===== src/rtl/muldiv_iter.sv =====
// Iterative RISC-V M-extension unit: multiplies finish in 2 cycles,
// divides use DWIDTH restoring radix-2 iterations on operand magnitudes.
`timescale 1ns/1ps
module muldiv_iter #(
  parameter int DWIDTH = 32
) (
  input  logic              clock,
  input  logic              nReset,
  input  logic              Start,
  input  logic [2:0]        MDFunc,
  input  logic [DWIDTH-1:0] A,
  input  logic [DWIDTH-1:0] B,
  output logic [DWIDTH-1:0] MDOut,
  output logic              Busy,
  output logic              Done
);

  localparam int CW = $clog2(DWIDTH + 1);
  localparam logic [DWIDTH-1:0] MOST_NEG = {1'b1, {(DWIDTH-1){1'b0}}};

  typedef enum logic [1:0] {IDLE, CALC, DIVIDE, FINISH} state_t;

  state_t            state, state_nxt;
  logic [DWIDTH-1:0] a_r, b_r;
  logic [2:0]        func_r;
  logic [DWIDTH-1:0] rem_r, quo_r, dvs_r;
  logic [CW-1:0]     cnt;

  function automatic logic [DWIDTH-1:0] neg_if(input logic [DWIDTH-1:0] x, input logic n);
    return n ? -x : x;
  endfunction

  // Multiply results plus the divide-by-zero and signed-overflow shortcuts.
  function automatic logic [DWIDTH-1:0] calc_result(input logic [2:0] f,
                                                    input logic [DWIDTH-1:0] a,
                                                    input logic [DWIDTH-1:0] b);
    logic              sa, sb;
    logic [2*DWIDTH-1:0] ax, bx, p;
    sa = (f != 3'b011);
    sb = (f == 3'b000) || (f == 3'b001);
    ax = {{DWIDTH{sa & a[DWIDTH-1]}}, a};
    bx = {{DWIDTH{sb & b[DWIDTH-1]}}, b};
    p  = ax * bx;
    if (!f[2])
      return (f == 3'b000) ? p[DWIDTH-1:0] : p[2*DWIDTH-1:DWIDTH];
    else if (b == '0)
      return f[1] ? a : '1;
    else
      return f[1] ? '0 : a;
  endfunction

  logic              in_div, in_signed, in_special;
  logic              last_iter;
  logic [DWIDTH:0]   shifted, trial;
  logic              q_bit;
  logic [DWIDTH-1:0] rem_step, quo_step;
  logic              div_signed, q_neg, r_neg;
  logic [DWIDTH-1:0] div_result;

  always_comb begin
    in_div     = MDFunc[2];
    in_signed  = ~MDFunc[0];
    in_special = (B == '0) || (in_signed && (A == MOST_NEG) && (B == '1));
    last_iter  = (cnt == CW'(DWIDTH - 1));
    shifted    = {rem_r, quo_r[DWIDTH-1]};
    trial      = shifted - {1'b0, dvs_r};
    q_bit      = ~trial[DWIDTH];
    rem_step   = q_bit ? trial[DWIDTH-1:0] : shifted[DWIDTH-1:0];
    quo_step   = {quo_r[DWIDTH-2:0], q_bit};
    div_signed = ~func_r[0];
    q_neg      = div_signed & (a_r[DWIDTH-1] ^ b_r[DWIDTH-1]);
    r_neg      = div_signed & a_r[DWIDTH-1];
    div_result = func_r[1] ? neg_if(rem_step, r_neg) : neg_if(quo_step, q_neg);
  end

  always_ff @(posedge clock or negedge nReset) begin
    if (!nReset) state <= IDLE;
    else         state <= state_nxt;
  end

  always_comb begin
    state_nxt = state;
    case (state)
      IDLE:    if (Start) state_nxt = (in_div && !in_special) ? DIVIDE : CALC;
      CALC:    state_nxt = FINISH;
      DIVIDE:  if (last_iter) state_nxt = FINISH;
      default: state_nxt = IDLE;
    endcase
  end

  always_comb begin
    Busy = (state != IDLE);
    Done = (state == FINISH);
  end

  always_ff @(posedge clock or negedge nReset) begin
    if (!nReset) begin
      a_r    <= '0;
      b_r    <= '0;
      func_r <= '0;
      rem_r  <= '0;
      quo_r  <= '0;
      dvs_r  <= '0;
      cnt    <= '0;
      MDOut  <= '0;
    end else begin
      case (state)
        IDLE: if (Start) begin
          a_r    <= A;
          b_r    <= B;
          func_r <= MDFunc;
          rem_r  <= '0;
          quo_r  <= neg_if(A, in_signed & A[DWIDTH-1]);
          dvs_r  <= neg_if(B, in_signed & B[DWIDTH-1]);
          cnt    <= '0;
        end
        CALC: MDOut <= calc_result(func_r, a_r, b_r);
        DIVIDE: begin
          rem_r <= rem_step;
          quo_r <= quo_step;
          cnt   <= cnt + 1'b1;
          if (last_iter) MDOut <= div_result;
        end
        default: ;
      endcase
    end
  end

endmodule

===== config.mk =====
export PLATFORM = ihp-sg13g2
export DESIGN_NAME = muldiv_iter
export DESIGN_NICKNAME = d
export VERILOG_FILES = /design/src/rtl/muldiv_iter.sv
export SDC_FILE = /design/constraint.sdc
export NUM_CORES = 2
export LEC_CHECK = 0
export ABC_AREA = 1
export BUFFER_PORTS_ARGS = -buffer_cell sg13g2_buf_2
export CAP_MARGIN = 20
export CORE_MARGIN = 20
export CORE_UTILIZATION = 60
export CTS_BUF_LIST = sg13g2_buf_16
export DETAILED_ROUTE_END_ITERATION = 8
export PLACE_DENSITY_LB_ADDON = 0.1
export RECOVER_POWER = 50
export SKIP_CTS_REPAIR_TIMING = 1
export SYNTH_ARGS = -nofsm -noshare
export SYNTH_HDL_FRONTEND = slang
export SYNTH_SLANG_ARGS = --single-unit

===== constraint.sdc =====
create_clock -name clock -period 15.2 [get_ports clock]
set_input_delay 0 -clock clock [delete_from_list [all_inputs] [get_ports clock]]
set_output_delay 0 -clock clock [all_outputs]
set_load 0.05 [all_outputs]

===== ihp-sg13g2_excerpts/config.mk =====
# Some lines of ihp-sg13g2/config.mk
# The design's config.mk overrides what is set with ?=.
export DONT_USE_CELLS += \
sg13g2_lgcp_1 \
sg13g2_sighold \
sg13g2_slgcp_1 \
sg13g2_dfrbp_2
export MIN_ROUTING_LAYER    ?= Metal2
export MAX_ROUTING_LAYER    ?= Metal5

===== ihp-sg13g2_excerpts/tech.lef =====
# Some lines of ihp-sg13g2/lef/sg13g2_tech.lef
LAYER Metal2
  TYPE ROUTING ;
  DIRECTION VERTICAL ;
  PITCH 0.48 ;
  WIDTH 0.20 ;
END Metal2
LAYER Metal3
  TYPE ROUTING ;
  DIRECTION HORIZONTAL ;
  PITCH 0.42 ;
  WIDTH 0.20 ;
END Metal3
LAYER Metal4
  TYPE ROUTING ;
  DIRECTION VERTICAL ;
  PITCH 0.48 ;
  WIDTH 0.20 ;
END Metal4
LAYER Metal5
  TYPE ROUTING ;
  DIRECTION HORIZONTAL ;
  PITCH 0.42 ;
  WIDTH 0.20 ;
END Metal5
# Some lines of ihp-sg13g2/lef/sg13g2_stdcell.lef
SITE CoreSite
  CLASS CORE ;
  SIZE 0.48 BY 3.78 ;
END CoreSite

===== ihp-sg13g2_excerpts/setRC.tcl =====
# Some lines of ihp-sg13g2/setRC.tcl
# Resistance in kohm and capacitance in pF, per um of wire. Final timing uses extracted values instead.
set_layer_rc -layer Metal2 -resistance 2.53519E-03 -capacitance 1.69121E-04
set_layer_rc -layer Metal3 -resistance 1.54329E-03 -capacitance 1.82832E-04
set_layer_rc -layer Metal4 -resistance 6.31424E-04 -capacitance 1.66454E-04
set_layer_rc -layer Metal5 -resistance 6.84051E-04 -capacitance 8.57431E-05
set_wire_rc -signal -resistance 2.07259E-03 -capacitance 1.73072E-04
set_wire_rc -clock -resistance 2.48603E-03 -capacitance 1.44812E-04

===== ihp-sg13g2_excerpts/cells.lib =====
/* An excerpt, not the whole library; the values are those that the flow read. It holds, for a
   selection of cell families, the type with the most total area after synthesis. Some cells of the
   worst setup path after layout are included. Delay tables are given for some arcs of that path,
   cut to the rows and columns near its slews and loads. Of an arc's conditions, only those that set
   its delay on the path are kept. Further tables are examples, with their first few index points
   only. Other cells, attributes and tables are omitted. */
/* ihp-sg13g2/lib/sg13g2_stdcell_typ_1p20V_25C.lib */
library (sg13g2_stdcell_typ_1p20V_25C) {
  delay_model : table_lookup;
  capacitive_load_unit (1,pf);
  leakage_power_unit : "1pW";
  time_unit : "1ns";
  voltage_unit : "1V";
  input_threshold_pct_fall : 50;
  input_threshold_pct_rise : 50;
  nom_temperature : 25;
  nom_voltage : 1.2;
  output_threshold_pct_fall : 50;
  output_threshold_pct_rise : 50;
  slew_lower_threshold_pct_fall : 20;
  slew_lower_threshold_pct_rise : 20;
  slew_upper_threshold_pct_fall : 80;
  slew_upper_threshold_pct_rise : 80;
  operating_conditions (sg13g2_stdcell_typ_1p20V_25C) {
    process : 1;
    temperature : 25;
    voltage : 1.2;
  }
  power_lut_template (POWER_7x7ds1) {
    variable_1 : input_transition_time;
    variable_2 : total_output_net_capacitance;
  }
  lu_table_template (TIMING_DELAY_7x7ds1) {
    variable_1 : input_net_transition;
    variable_2 : total_output_net_capacitance;
  }
  cell (sg13g2_a21o_1) {
    area : 12.7008;
    pin (X) {
      direction : "output";
      function : "((A1*A2)+B1)";
      timing () {
        related_pin : "A1";
        timing_sense : positive_unate;
        timing_type : combinational;
        when : "!B1";
        cell_rise (TIMING_DELAY_7x7ds1) {
          index_1 ("0.0186, 0.0966");
          index_2 ("0.001, 0.0234, 0.039");
          values ( \
            "0.0807687, 0.15146, 0.195473", \
            "0.116643, 0.187459, 0.231451" \
          );
        }
      }
    }
    pin (A1) {
      direction : "input";
      capacitance : 0.00271758;
    }
    pin (A2) {
      direction : "input";
      capacitance : 0.00280734;
    }
    pin (B1) {
      direction : "input";
      capacitance : 0.00263163;
    }
  }
  cell (sg13g2_dfrbpq_1) {
    area : 48.9888;
    cell_leakage_power : 510.516;
    pin (Q) {
      direction : "output";
      function : "IQ";
      timing () {
        related_pin : "CLK";
        timing_sense : non_unate;
        timing_type : rising_edge;
        cell_rise (TIMING_DELAY_7x7ds1) {
          index_1 ("0.0186, 0.0966, 0.174");
          index_2 ("0.001, 0.0234");
          values ( \
            "0.156312, 0.221556", \
            "0.193883, 0.259702", \
            "0.219552, 0.28525" \
          );
        }
      }
    }
    pin (CLK) {
      direction : "input";
      capacitance : 0.00276968;
    }
    pin (D) {
      direction : "input";
      capacitance : 0.00141962;
    }
    pin (RESET_B) {
      direction : "input";
      capacitance : 0.00508666;
    }
    ff (IQ,IQN) {
      clear : "RESET_B'";
      clocked_on : "CLK";
      next_state : "D";
    }
  }
  cell (sg13g2_inv_2) {
    area : 7.2576;
    pin (Y) {
      direction : "output";
      function : "!(A)";
      timing () {
        related_pin : "A";
        timing_sense : negative_unate;
        timing_type : combinational;
        cell_rise (TIMING_DELAY_7x7ds1) {
          index_1 ("0.174, 0.3294, 0.6408");
          index_2 ("0.078, 0.1296");
          values ( \
            "0.210484, 0.285225", \
            "0.275556, 0.362528", \
            "0.372857, 0.486796" \
          );
        }
      }
    }
    pin (A) {
      direction : "input";
      capacitance : 0.00567488;
    }
  }
  cell (sg13g2_nand2_1) {
    area : 7.2576;
    cell_leakage_power : 81.2456;
    pin (Y) {
      direction : "output";
      function : "!(A*B)";
      internal_power () {
        related_pin : "B";
        rise_power (POWER_7x7ds1) {
          index_1 ("0.0186, 0.0966");
          index_2 ("0.001, 0.0234, 0.039");
          values ( \
            "0.00191815, 0.00206323, 0.00203896", \
            "0.00176814, 0.00192937, 0.00193448" \
          );
        }
      }
    }
    pin (A) {
      direction : "input";
      capacitance : 0.00288593;
    }
    pin (B) {
      direction : "input";
      capacitance : 0.00297812;
    }
  }
  cell (sg13g2_nand4_1) {
    area : 10.8864;
    pin (Y) {
      direction : "output";
      function : "!(A*B*C*D)";
      timing () {
        related_pin : "A";
        timing_sense : negative_unate;
        timing_type : combinational;
        cell_fall (TIMING_DELAY_7x7ds1) {
          index_1 ("0.0966, 0.174, 0.3294, 0.6408");
          index_2 ("0.001, 0.0234");
          values ( \
            "0.0832838, 0.269501", \
            "0.101703, 0.302745", \
            "0.128065, 0.362824", \
            "0.166688, 0.458366" \
          );
        }
      }
    }
    pin (A) {
      direction : "input";
      capacitance : 0.00287103;
    }
    pin (B) {
      direction : "input";
      capacitance : 0.00301034;
    }
    pin (C) {
      direction : "input";
      capacitance : 0.00302907;
    }
    pin (D) {
      direction : "input";
      capacitance : 0.00299934;
    }
  }
  cell (sg13g2_nor2b_1) {
    area : 9.072;
    pin (Y) {
      direction : "output";
      function : "!(A+!B_N)";
      timing () {
        related_pin : "B_N";
        timing_sense : positive_unate;
        timing_type : combinational;
        cell_rise (TIMING_DELAY_7x7ds1) {
          index_1 ("0.174, 0.3294");
          index_2 ("0.001, 0.0234, 0.039");
          values ( \
            "0.126989, 0.258726, 0.348764", \
            "0.15766, 0.290193, 0.380441" \
          );
        }
      }
    }
    pin (A) {
      direction : "input";
      capacitance : 0.00292348;
    }
    pin (B_N) {
      direction : "input";
      capacitance : 0.00226593;
    }
  }
  cell (sg13g2_o21ai_1) {
    area : 9.072;
    pin (Y) {
      direction : "output";
      function : "!((A1+A2)*B1)";
      timing () {
        related_pin : "A1";
        timing_sense : negative_unate;
        timing_type : combinational;
        cell_rise (TIMING_DELAY_7x7ds1) {
          index_1 ("0.0966, 0.174, 0.3294");
          index_2 ("0.001, 0.0234");
          values ( \
            "0.0953483, 0.256032", \
            "0.113884, 0.283765", \
            "0.14018, 0.334521" \
          );
        }
      }
    }
    pin (A1) {
      direction : "input";
      capacitance : 0.00337155;
    }
    pin (A2) {
      direction : "input";
      capacitance : 0.0033406;
    }
    pin (B1) {
      direction : "input";
      capacitance : 0.00320963;
    }
  }
  cell (sg13g2_or2_1) {
    area : 9.072;
    pin (X) {
      direction : "output";
      function : "(A+B)";
      timing () {
        related_pin : "B";
        timing_sense : positive_unate;
        timing_type : combinational;
        cell_rise (TIMING_DELAY_7x7ds1) {
          index_1 ("0.0186, 0.0966");
          index_2 ("0.0234, 0.039");
          values ( \
            "0.117816, 0.161141", \
            "0.152687, 0.196159" \
          );
        }
      }
    }
    pin (A) {
      direction : "input";
      capacitance : 0.00246875;
    }
    pin (B) {
      direction : "input";
      capacitance : 0.00229712;
    }
  }
  cell (sg13g2_xor2_1) {
    area : 14.5152;
    cell_leakage_power : 184.817;
    pin (X) {
      direction : "output";
      function : "(A^B)";
      internal_power () {
        related_pin : "B";
        rise_power (POWER_7x7ds1) {
          index_1 ("0.0186, 0.0966");
          index_2 ("0.001, 0.0234, 0.039");
          values ( \
            "0.00742155, 0.00698425, 0.00675817", \
            "0.00669373, 0.00663575, 0.00648968" \
          );
        }
      }
    }
    pin (A) {
      direction : "input";
      capacitance : 0.00574527;
    }
    pin (B) {
      direction : "input";
      capacitance : 0.00513561;
    }
  }
}

# After elaboration in Yosys (flattened, before gate mapping)
# Index checks and enable logic that the tools add are counted.
# Widths: inputs -> output; s select.
word_totals:
  out_inout_bits: 34
  input_bits: 70
  regBits: 203
  wordCells: 76
classes:
  n_reduce_logical: 17
  n_addsub: 6
  n_mux: 23
  eq_ne: 10
  multipliers: 1
  bitwise: 10
ops:
  columns: ["op", "n"]
  rows:
  - ["$mux 32", 14]
  - ["$pmux 32 s2", 3]
  - ["$neg 32->32", 4]
  - ["$eq 32x32->1 const B", 2]
  - ["$logic_not 32->1", 2]
  - ["$mul 33x33->64", 1]
  - ["$sub 33x32->33", 1]
  - ["$pmux 6 s2", 1]
  - ["$reduce_and 2->1", 4]
  - ["$add 6x1->6 const B", 1]
  - ["$and 1x1->1", 6]
  - ["$eq 6x5->1 const B", 1]
  - ["$mux 2", 3]
  - ["$mux 6", 1]
  - ["$pmux 2 s3", 1]
  - ["$reduce_bool 2->1", 3]
  - ["$eq 2x2->1 const B", 2]
  - ["$ne 2x2->1 const B", 2]
  - ["$eq 3x1->1 const B", 1]
  - ["$logic_and 1x1->1", 3]
  - ["$logic_not 3->1", 1]
  - ["$ne 3x2->1 const B", 1]
  - ["$not 1->1", 3]
  - ["$eq 2x1->1 const B", 1]
  - ["4 further kinds", 5]

# Longest topological paths before layout
depth:
  depth_word: 9
  depth_mapped: 80
  mapped_depth_nobuf: 74

# Least setup slack after synthesis
# Ideal clock, no wire load.
synth_path:
  kind: "register to register"
  start: "register b_r[0]"
  end: "register MDOut[28]"
  required_time_ns: 15.082
  path_slack_ns: 10.431
  t_arrival_ns: 4.651
  setup_time_ns: 0.118
  n_path_buf: 8
  path_stages_with_launch: 62
  path_cell_list: "dfrbpq_1 > buf_16 > buf_16 > buf_16 > nand2_2 > nand2_2 > o21ai_1 > o21ai_1 > o21ai_1 > o21ai_1 > o21ai_1 > o21ai_1 > o21ai_1 > a21oi_2 > nand2_2 > nand2_2 > o21ai_1 > nand2_2 > [26 not listed] > buf_4 > nor3_2 > nand4_1 > nor3_2 > nand4_1 > buf_2 > nor3_2 > nand2_2 > nor2_2 > buf_8 > nand2_2 > nand2_2 > nand2_2 > nand2_1 > nand3_1 > a21oi_2 > nand2_2 > nand2_2"
synth_between:
  elab_chain_len: 4
synth_rtl:
  columns: ["element", "line_no", "rtl"]
  rows:
  - ["start: declaration", "24", "logic [DWIDTH-1:0] a_r, b_r;"]
  - ["start signal: assignment", "99", "b_r <= '0;"]
  - ["start signal: assignment", "110", "b_r <= B;"]
  - ["$mul 33x33->64 / $logic_not 32->1 (equally long branches)", "43, 46", null]
  - ["$mux 32, on equally long branches", "45, 46", null]
  - ["$mux 32 (*)", "44", "if (!f[2])"]
  - ["$pmux 32 s2 (*)", "107", "case (state)"]
  - ["end signal: assignment", "117", "CALC: MDOut <= calc_result(func_r, a_r, b_r);"]
  - ["end signal: assignment", "122", "if (last_iter) MDOut <= div_result;"]
  - ["end: declaration", "13", "output logic [DWIDTH-1:0] MDOut,"]
# Mark *: on every way between the ends. The rest lies on a longest branch, timed or not.
# A chain may end at the register's enable or synchronous reset.

# Worst setup path after layout
layout_path:
  start: "register func_r[0]"
  end: "register MDOut[30]"
layout_between:
  elab_chain_len: 7
layout_rtl:
  columns: ["element", "line_no", "rtl"]
  rows:
  - ["start: declaration", "25", "logic [2:0] func_r;"]
  - ["start signal: assignment", "111", "func_r <= MDFunc;"]
  - ["$eq 3x1->1 / $logic_not 3->1 (equally long branches)", "40, 45", null]
  - ["$logic_or 1x1->1", "40", "sb = (f == 3'b000) || (f == 3'b001);"]
  - ["$and 1x1->1", "42", "bx = {{DWIDTH{sb & b[DWIDTH-1]}}, b};"]
  - ["$mul 33x33->64", "43", "p = ax * bx;"]
  - ["$mux 32", "45", "return (f == 3'b000) ? p[DWIDTH-1:0] : p[2*DWIDTH-1:DWIDTH];"]
  - ["$mux 32", "44", null]
  - ["$pmux 32 s2 (*)", "107", null]
# Mark *: on every way between the ends. The rest lies on a longest branch, timed or not. The select of a mux whose other input is x is not followed.

# Use of the excerpt's cells after synthesis
synth_cells_by_type:
  columns: ["cell", "n", "total_area_um2"]
  rows:
  - ["xor2_1", 1272, 18463.3]
  - ["nand2_1", 1843, 13375.8]
  - ["dfrbpq_1", 202, 9895.7]
  - ["o21ai_1", 639, 5797.0]
  - ["a21o_1", 268, 3403.8]
  - ["nor2b_1", 176, 1596.7]
  - ["or2_1", 37, 335.7]
  - ["nand4_1", 16, 174.2]
  - ["inv_2", 14, 101.6]
  - ["other types (30)", 5507, 52195.1]
  - ["total", 9974, 105338.8]

# Cell delays on the worst setup path of the routed design
# Loads are pin plus wire capacitance. Wire resistance can move a delay away from a plain table lookup.
layout_launch:
  kind: "register to register"
  launch_clock_arrival_ns: 0.2534
layout_arcs:
  columns: ["cell", "arc", "edges", "input_wire_delay_ns", "input_transition_ns", "fanout", "output_load_pF", "arc_delay_ns", "out_arrival_ns"]
  rows:
  - ["dfrbpq_1", "CLK -> Q", "rise -> rise", 0.0000, 0.0262, 3, 0.0141, 0.1981, 0.4515]
  - ["inv_1", "A -> Y", "rise -> fall", 0.0002, 0.0658, 3, 0.0155, 0.0757, 0.5274]
  - ["nor3_1", "B -> Y", "fall -> rise", 0.0001, 0.0622, 4, 0.0441, 0.4670, 0.9945]
  - ["nor2_1", "B -> Y", "rise -> fall", 0.0006, 0.5667, 8, 0.0578, 0.4045, 1.3997]
  - ["inv_2", "A -> Y", "fall -> rise", 0.0012, 0.2993, 8, 0.0797, 0.2631, 1.6640]
  - ["nor3_1", "C -> Y", "rise -> fall", 0.0003, 0.2118, 1, 0.0041, 0.0777, 1.7420]
  - ["nor2_1", "B -> Y", "fall -> rise", 0.0000, 0.0715, 1, 0.0031, 0.0641, 1.8062]
  - ["or2_1", "B -> X", "rise -> rise", 0.0000, 0.0534, 7, 0.0364, 0.1692, 1.9754]
  - ["inv_1", "A -> Y", "rise -> fall", 0.0004, 0.1534, 2, 0.0086, 0.0799, 2.0557]
  - ["nor2_1", "B -> Y", "fall -> rise", 0.0001, 0.0560, 2, 0.0086, 0.0932, 2.1490]
  - ["a21o_1", "A1 -> X", "rise -> rise", 0.0001, 0.0909, 2, 0.0143, 0.1558, 2.3049]
  - ["xnor2_1", "B -> Y", "rise -> rise", 0.0001, 0.0706, 4, 0.0340, 0.2651, 2.5701]
  - ["[13 not listed]", null, null, null, null, null, null, null, null]
  - ["nor2b_1", "B_N -> Y", "rise -> rise", 0.0013, 0.3182, 3, 0.0134, 0.2290, 5.6075]
  - ["nand3_1", "C -> Y", "rise -> fall", 0.0001, 0.1426, 2, 0.0088, 0.1440, 5.7516]
  - ["o21ai_1", "A1 -> Y", "fall -> rise", 0.0001, 0.1056, 1, 0.0036, 0.1160, 5.8677]
  - ["a21oi_1", "B1 -> Y", "rise -> fall", 0.0000, 0.0803, 1, 0.0046, 0.0509, 5.9186]
  - ["o21ai_1", "B1 -> Y", "fall -> rise", 0.0000, 0.0664, 3, 0.0243, 0.1333, 6.0520]
  - ["nand4_1", "A -> Y", "rise -> fall", 0.0007, 0.2745, 2, 0.0091, 0.1996, 6.2523]
  - ["nand3_1", "A -> Y", "fall -> rise", 0.0001, 0.1652, 1, 0.0047, 0.0765, 6.3289]
  - ["nand3b_1", "C -> Y", "rise -> fall", 0.0000, 0.0598, 1, 0.0048, 0.0968, 6.4257]
  - ["a21oi_1", "A1 -> Y", "fall -> rise", 0.0000, 0.0832, 1, 0.0028, 0.0796, 6.5053]
  - ["nand3b_1", "A_N -> Y", "rise -> rise", 0.0000, 0.0851, 1, 0.0050, 0.0950, 6.6003]
  - ["nand3_1", "C -> Y", "rise -> fall", 0.0000, 0.0630, 1, 0.0069, 0.1085, 6.7088]
  - ["nand2_2", "A -> Y", "fall -> rise", 0.0000, 0.0979, 1, 0.0021, 0.0412, 6.7501]
layout_path_end:
  t_arrival_ns: 6.7501
  required_time_ns: 15.3300
  path_slack_ns: 8.5799

==> flow_metrics.py <==
metrics = {
    "clock_network": {
        "cts_tree": "done",
        "root_buffer": "buf_16",
        "clk_pin_slew_worst_paths_ns": 0.03,
        "cts_buffers": 31,
        "clkLatencyLatePin_ns": 0.25,
        "clock_sinks": 202,
        "clock_path_buffers": 3,
        "h-tree-depth": 2,
    },
    "drt": {
        "wl_metal2_um": 124000,
        "drc": 0,
        "final_antenna_net_count": 0,
        "metal3WireLength_um": 122000,
        "num_vias": 61500,
        "dr_wl_metal4_um": 19900,
        "wl_per_cell_um": 26.3,
        "wirelength_um": 266000,
        "drt_iter0_markers": 3735,
        "vias_per_cell": 6.07,
        "drtPass1Iterations": 7,
    },
    "cells_and_area": {
        "final_nets": 10200,
        "multi_input_area_sq_um": 82900,
        "ff_latch_area_sq_um": 9900,
        "final_area_sq_um": 106000,
        "fillCellCount": 10400,
        "drive_gt1_share_pct": 3.85,
        "diodes": 0,
        "fin_util_pct": 60.7,
        "syn_to_final_growth_pct": 0.360,
    },
    "logic_synthesis": {
        "synth.distinct_cells": 39,
        "yosysMostFrequentCell": "nand2_1",
        "syn_nets": 10000,
        "synthTopCellsByCount": "nand2_1, xor2_1, inv_1",
        "netlist_top_cells_area": "xor2_1, nand2_1, xnor2_1",
        "synth_largest_type_area_fraction_pct": 17.5,
        "synth_area_sq_um": 105000,
        "yosys.area.top_type": "xor2_1",
        "ys.flop_type": "dfrbpq_1",
        "synth_cells": 9974,
        "avgSynthCellArea_sq_um": 10.6,
        "synth_seq_cells": 202,
        "ys_seq_area_share_pct": 9.39,
        "yosys_warnings": 1,
    },
    "sta": {
        "slew_viol_final": 0,
        "finalCritPeriodShare_pct": 43.6,
        "setup_viol": 0,
        "tightest_slew_ns": 0.822,
        "slew_headroom_pct": 67.2,
        "final.min_clock_period_ns": 6.62,
        "fmax_mhz": 151,
        "tns_ns": 0,
        "setup_slack_ns": 8.58,
        "finalHoldViolCount": 0,
        "fanout_violations": 0,
        "rsz0062_at_grt": "false",
        "clock_skew_ns": 0.0101,
    },
    "placed_design": {
        "globalplace.congestion": 0.544,
        "port_buffers": 103,
        "placed_cell_area_sq_um": 103000,
        "dp_slack_ns": 8.82,
        "dp_hpwl_um": 231000,
    },
    "worst_setup_path": {
        "arrival_ns": 6.75,
        "worst_setup_path_end_kind": "register",
        "cpLargestDelayFamily": "simple AND/OR/NAND/NOR gates",
        "crit_top_cell": "xor2_1",
        "cp.required_ns": 15.33,
        "critPathLaunchType": "register",
        "cp_num_buf_inv": 6,
        "crit_fanout": 8,
        "cp_slowest_cell": "nor3_1",
        "max_stage_delay_ns": 0.47,
        "path_class": "reg -> reg",
    },
    "floorplanning": {
        "start_util_pct": 60.5,
        "pin_count": 104,
        "tap_cells": 0,
        "dieHeight_um": 459,
        "die_area_sq_um": 211000,
        "rows": 110,
        "die_w_um": 459,
        "core_area_sq_um": 174000,
    },
    "global_routing": {
        "grt_use_total_pct": 15.8,
        "grt_overflow": 0,
        "grt_pass1_wl_um": 395000,
        "antenna_found_initial": 3,
        "grt_max_degree": 9,
        "grt_pass1_vias": 57500,
    },
    "hold_path": {
        "hp-class": "in -> reg",
    },
    "run": {
        "cap_violations": 0,
    },
    "outcome": {
        "outcome": "finished clean",
    },
}
-- layout make-up --
cell class / count / share of cell area, %
Multi-Input combinational cell: 8149 / 78.4
Sequential cell: 202 / 9.36
Inverter: 1103 / 5.75
Timing Repair Buffer: 648 / 5.01
Clock buffer: 34 / 1.46
-- path summary, 6_finish.rpt --
check	from	to	slack (ns)	cells after the start
worst max-delay path	func_r[0]$_DFFE_PN0P_	MDOut[30]$_DFFE_PN0P_	8.58	36
worst min-delay path	B[26]	dvs_r[26]$_DFFE_PN0P_	0.008	3
worst max register to register	func_r[0]$_DFFE_PN0P_	MDOut[30]$_DFFE_PN0P_	8.58	36
worst min register to register	cnt[3]$_DFFE_PN0P_	cnt[3]$_DFFE_PN0P_	0.29	1
max in group asynchronous	nReset	a_r[8]$_DFFE_PN0P_	12.98	9
min in group asynchronous	nReset	cnt[3]$_DFFE_PN0P_	0.36	2
-- per-layer routing --
metal	up-vias	GRT usage (%)	share of wire, %
Metal5	-	0.0611	0.31
Metal4	65	0.775	7.5
Metal3	2382	26.7	46
Metal2	27700	36.4	47
Metal1	31300	-	-
-- state kept, by name, summed over array words and instances (netlist names) --
register	cells
rem_r	32
func_r	3
cnt	6
MDOut	32
quo_r	32
state	2
dvs_r	31
a_r	32
b_r	32
-- per-stage QoR --
stage | instances | hold WS (ns)
final | 10100 | 0.00846
after global routing | 10100 | 0.00347
after CTS | 10100 | -0.108
after detailed placement | 10100 | 0.174
after global placement | 10100 | 0.174
after floorplan | 9974 | 0.0970
-- worst min-delay path, stage by stage --
cell	delay [ns]
buf_2	0.09
xnor2_1	0.09
o21ai_1	0.05
-- logic make-up after synthesis --
kind of cell,count (synthesis),share of synthesized area (%)
AND/OR/NAND/NOR,4194,32.1
XOR/XNOR,2193,30.2
AO/OA/AOI/OAI,1758,16.3
buffers and inverters,1623,11.9
flip-flops,202,9.39
multiplexers,4,0.0689
-- cells in the final DEF (no fill, tap or decap), drive strengths merged --
cell,synthesis,final
nor4,3,3
nor2b,181,181
dlygate4sd3,0,52
nand2,2046,2046
nand4,16,16
mux2,4,4
nand3b,35,35
nand2b,320,320
a221oi,4,4
a21o,268,268
inv,1103,1103
xnor2,921,921
nor3,60,60
o21ai,639,639
dfrbpq,202,202
a22oi,90,90
and2,295,295
and3,2,2
or2,42,42
buf,519,630
nor2,900,900
nand3,294,294
a21oi,757,757
xor2,1272,1272
Power is left out: the tool's default activity adds up to more than one toggle a clock period on the data nets, which glitch-free logic cannot reach.
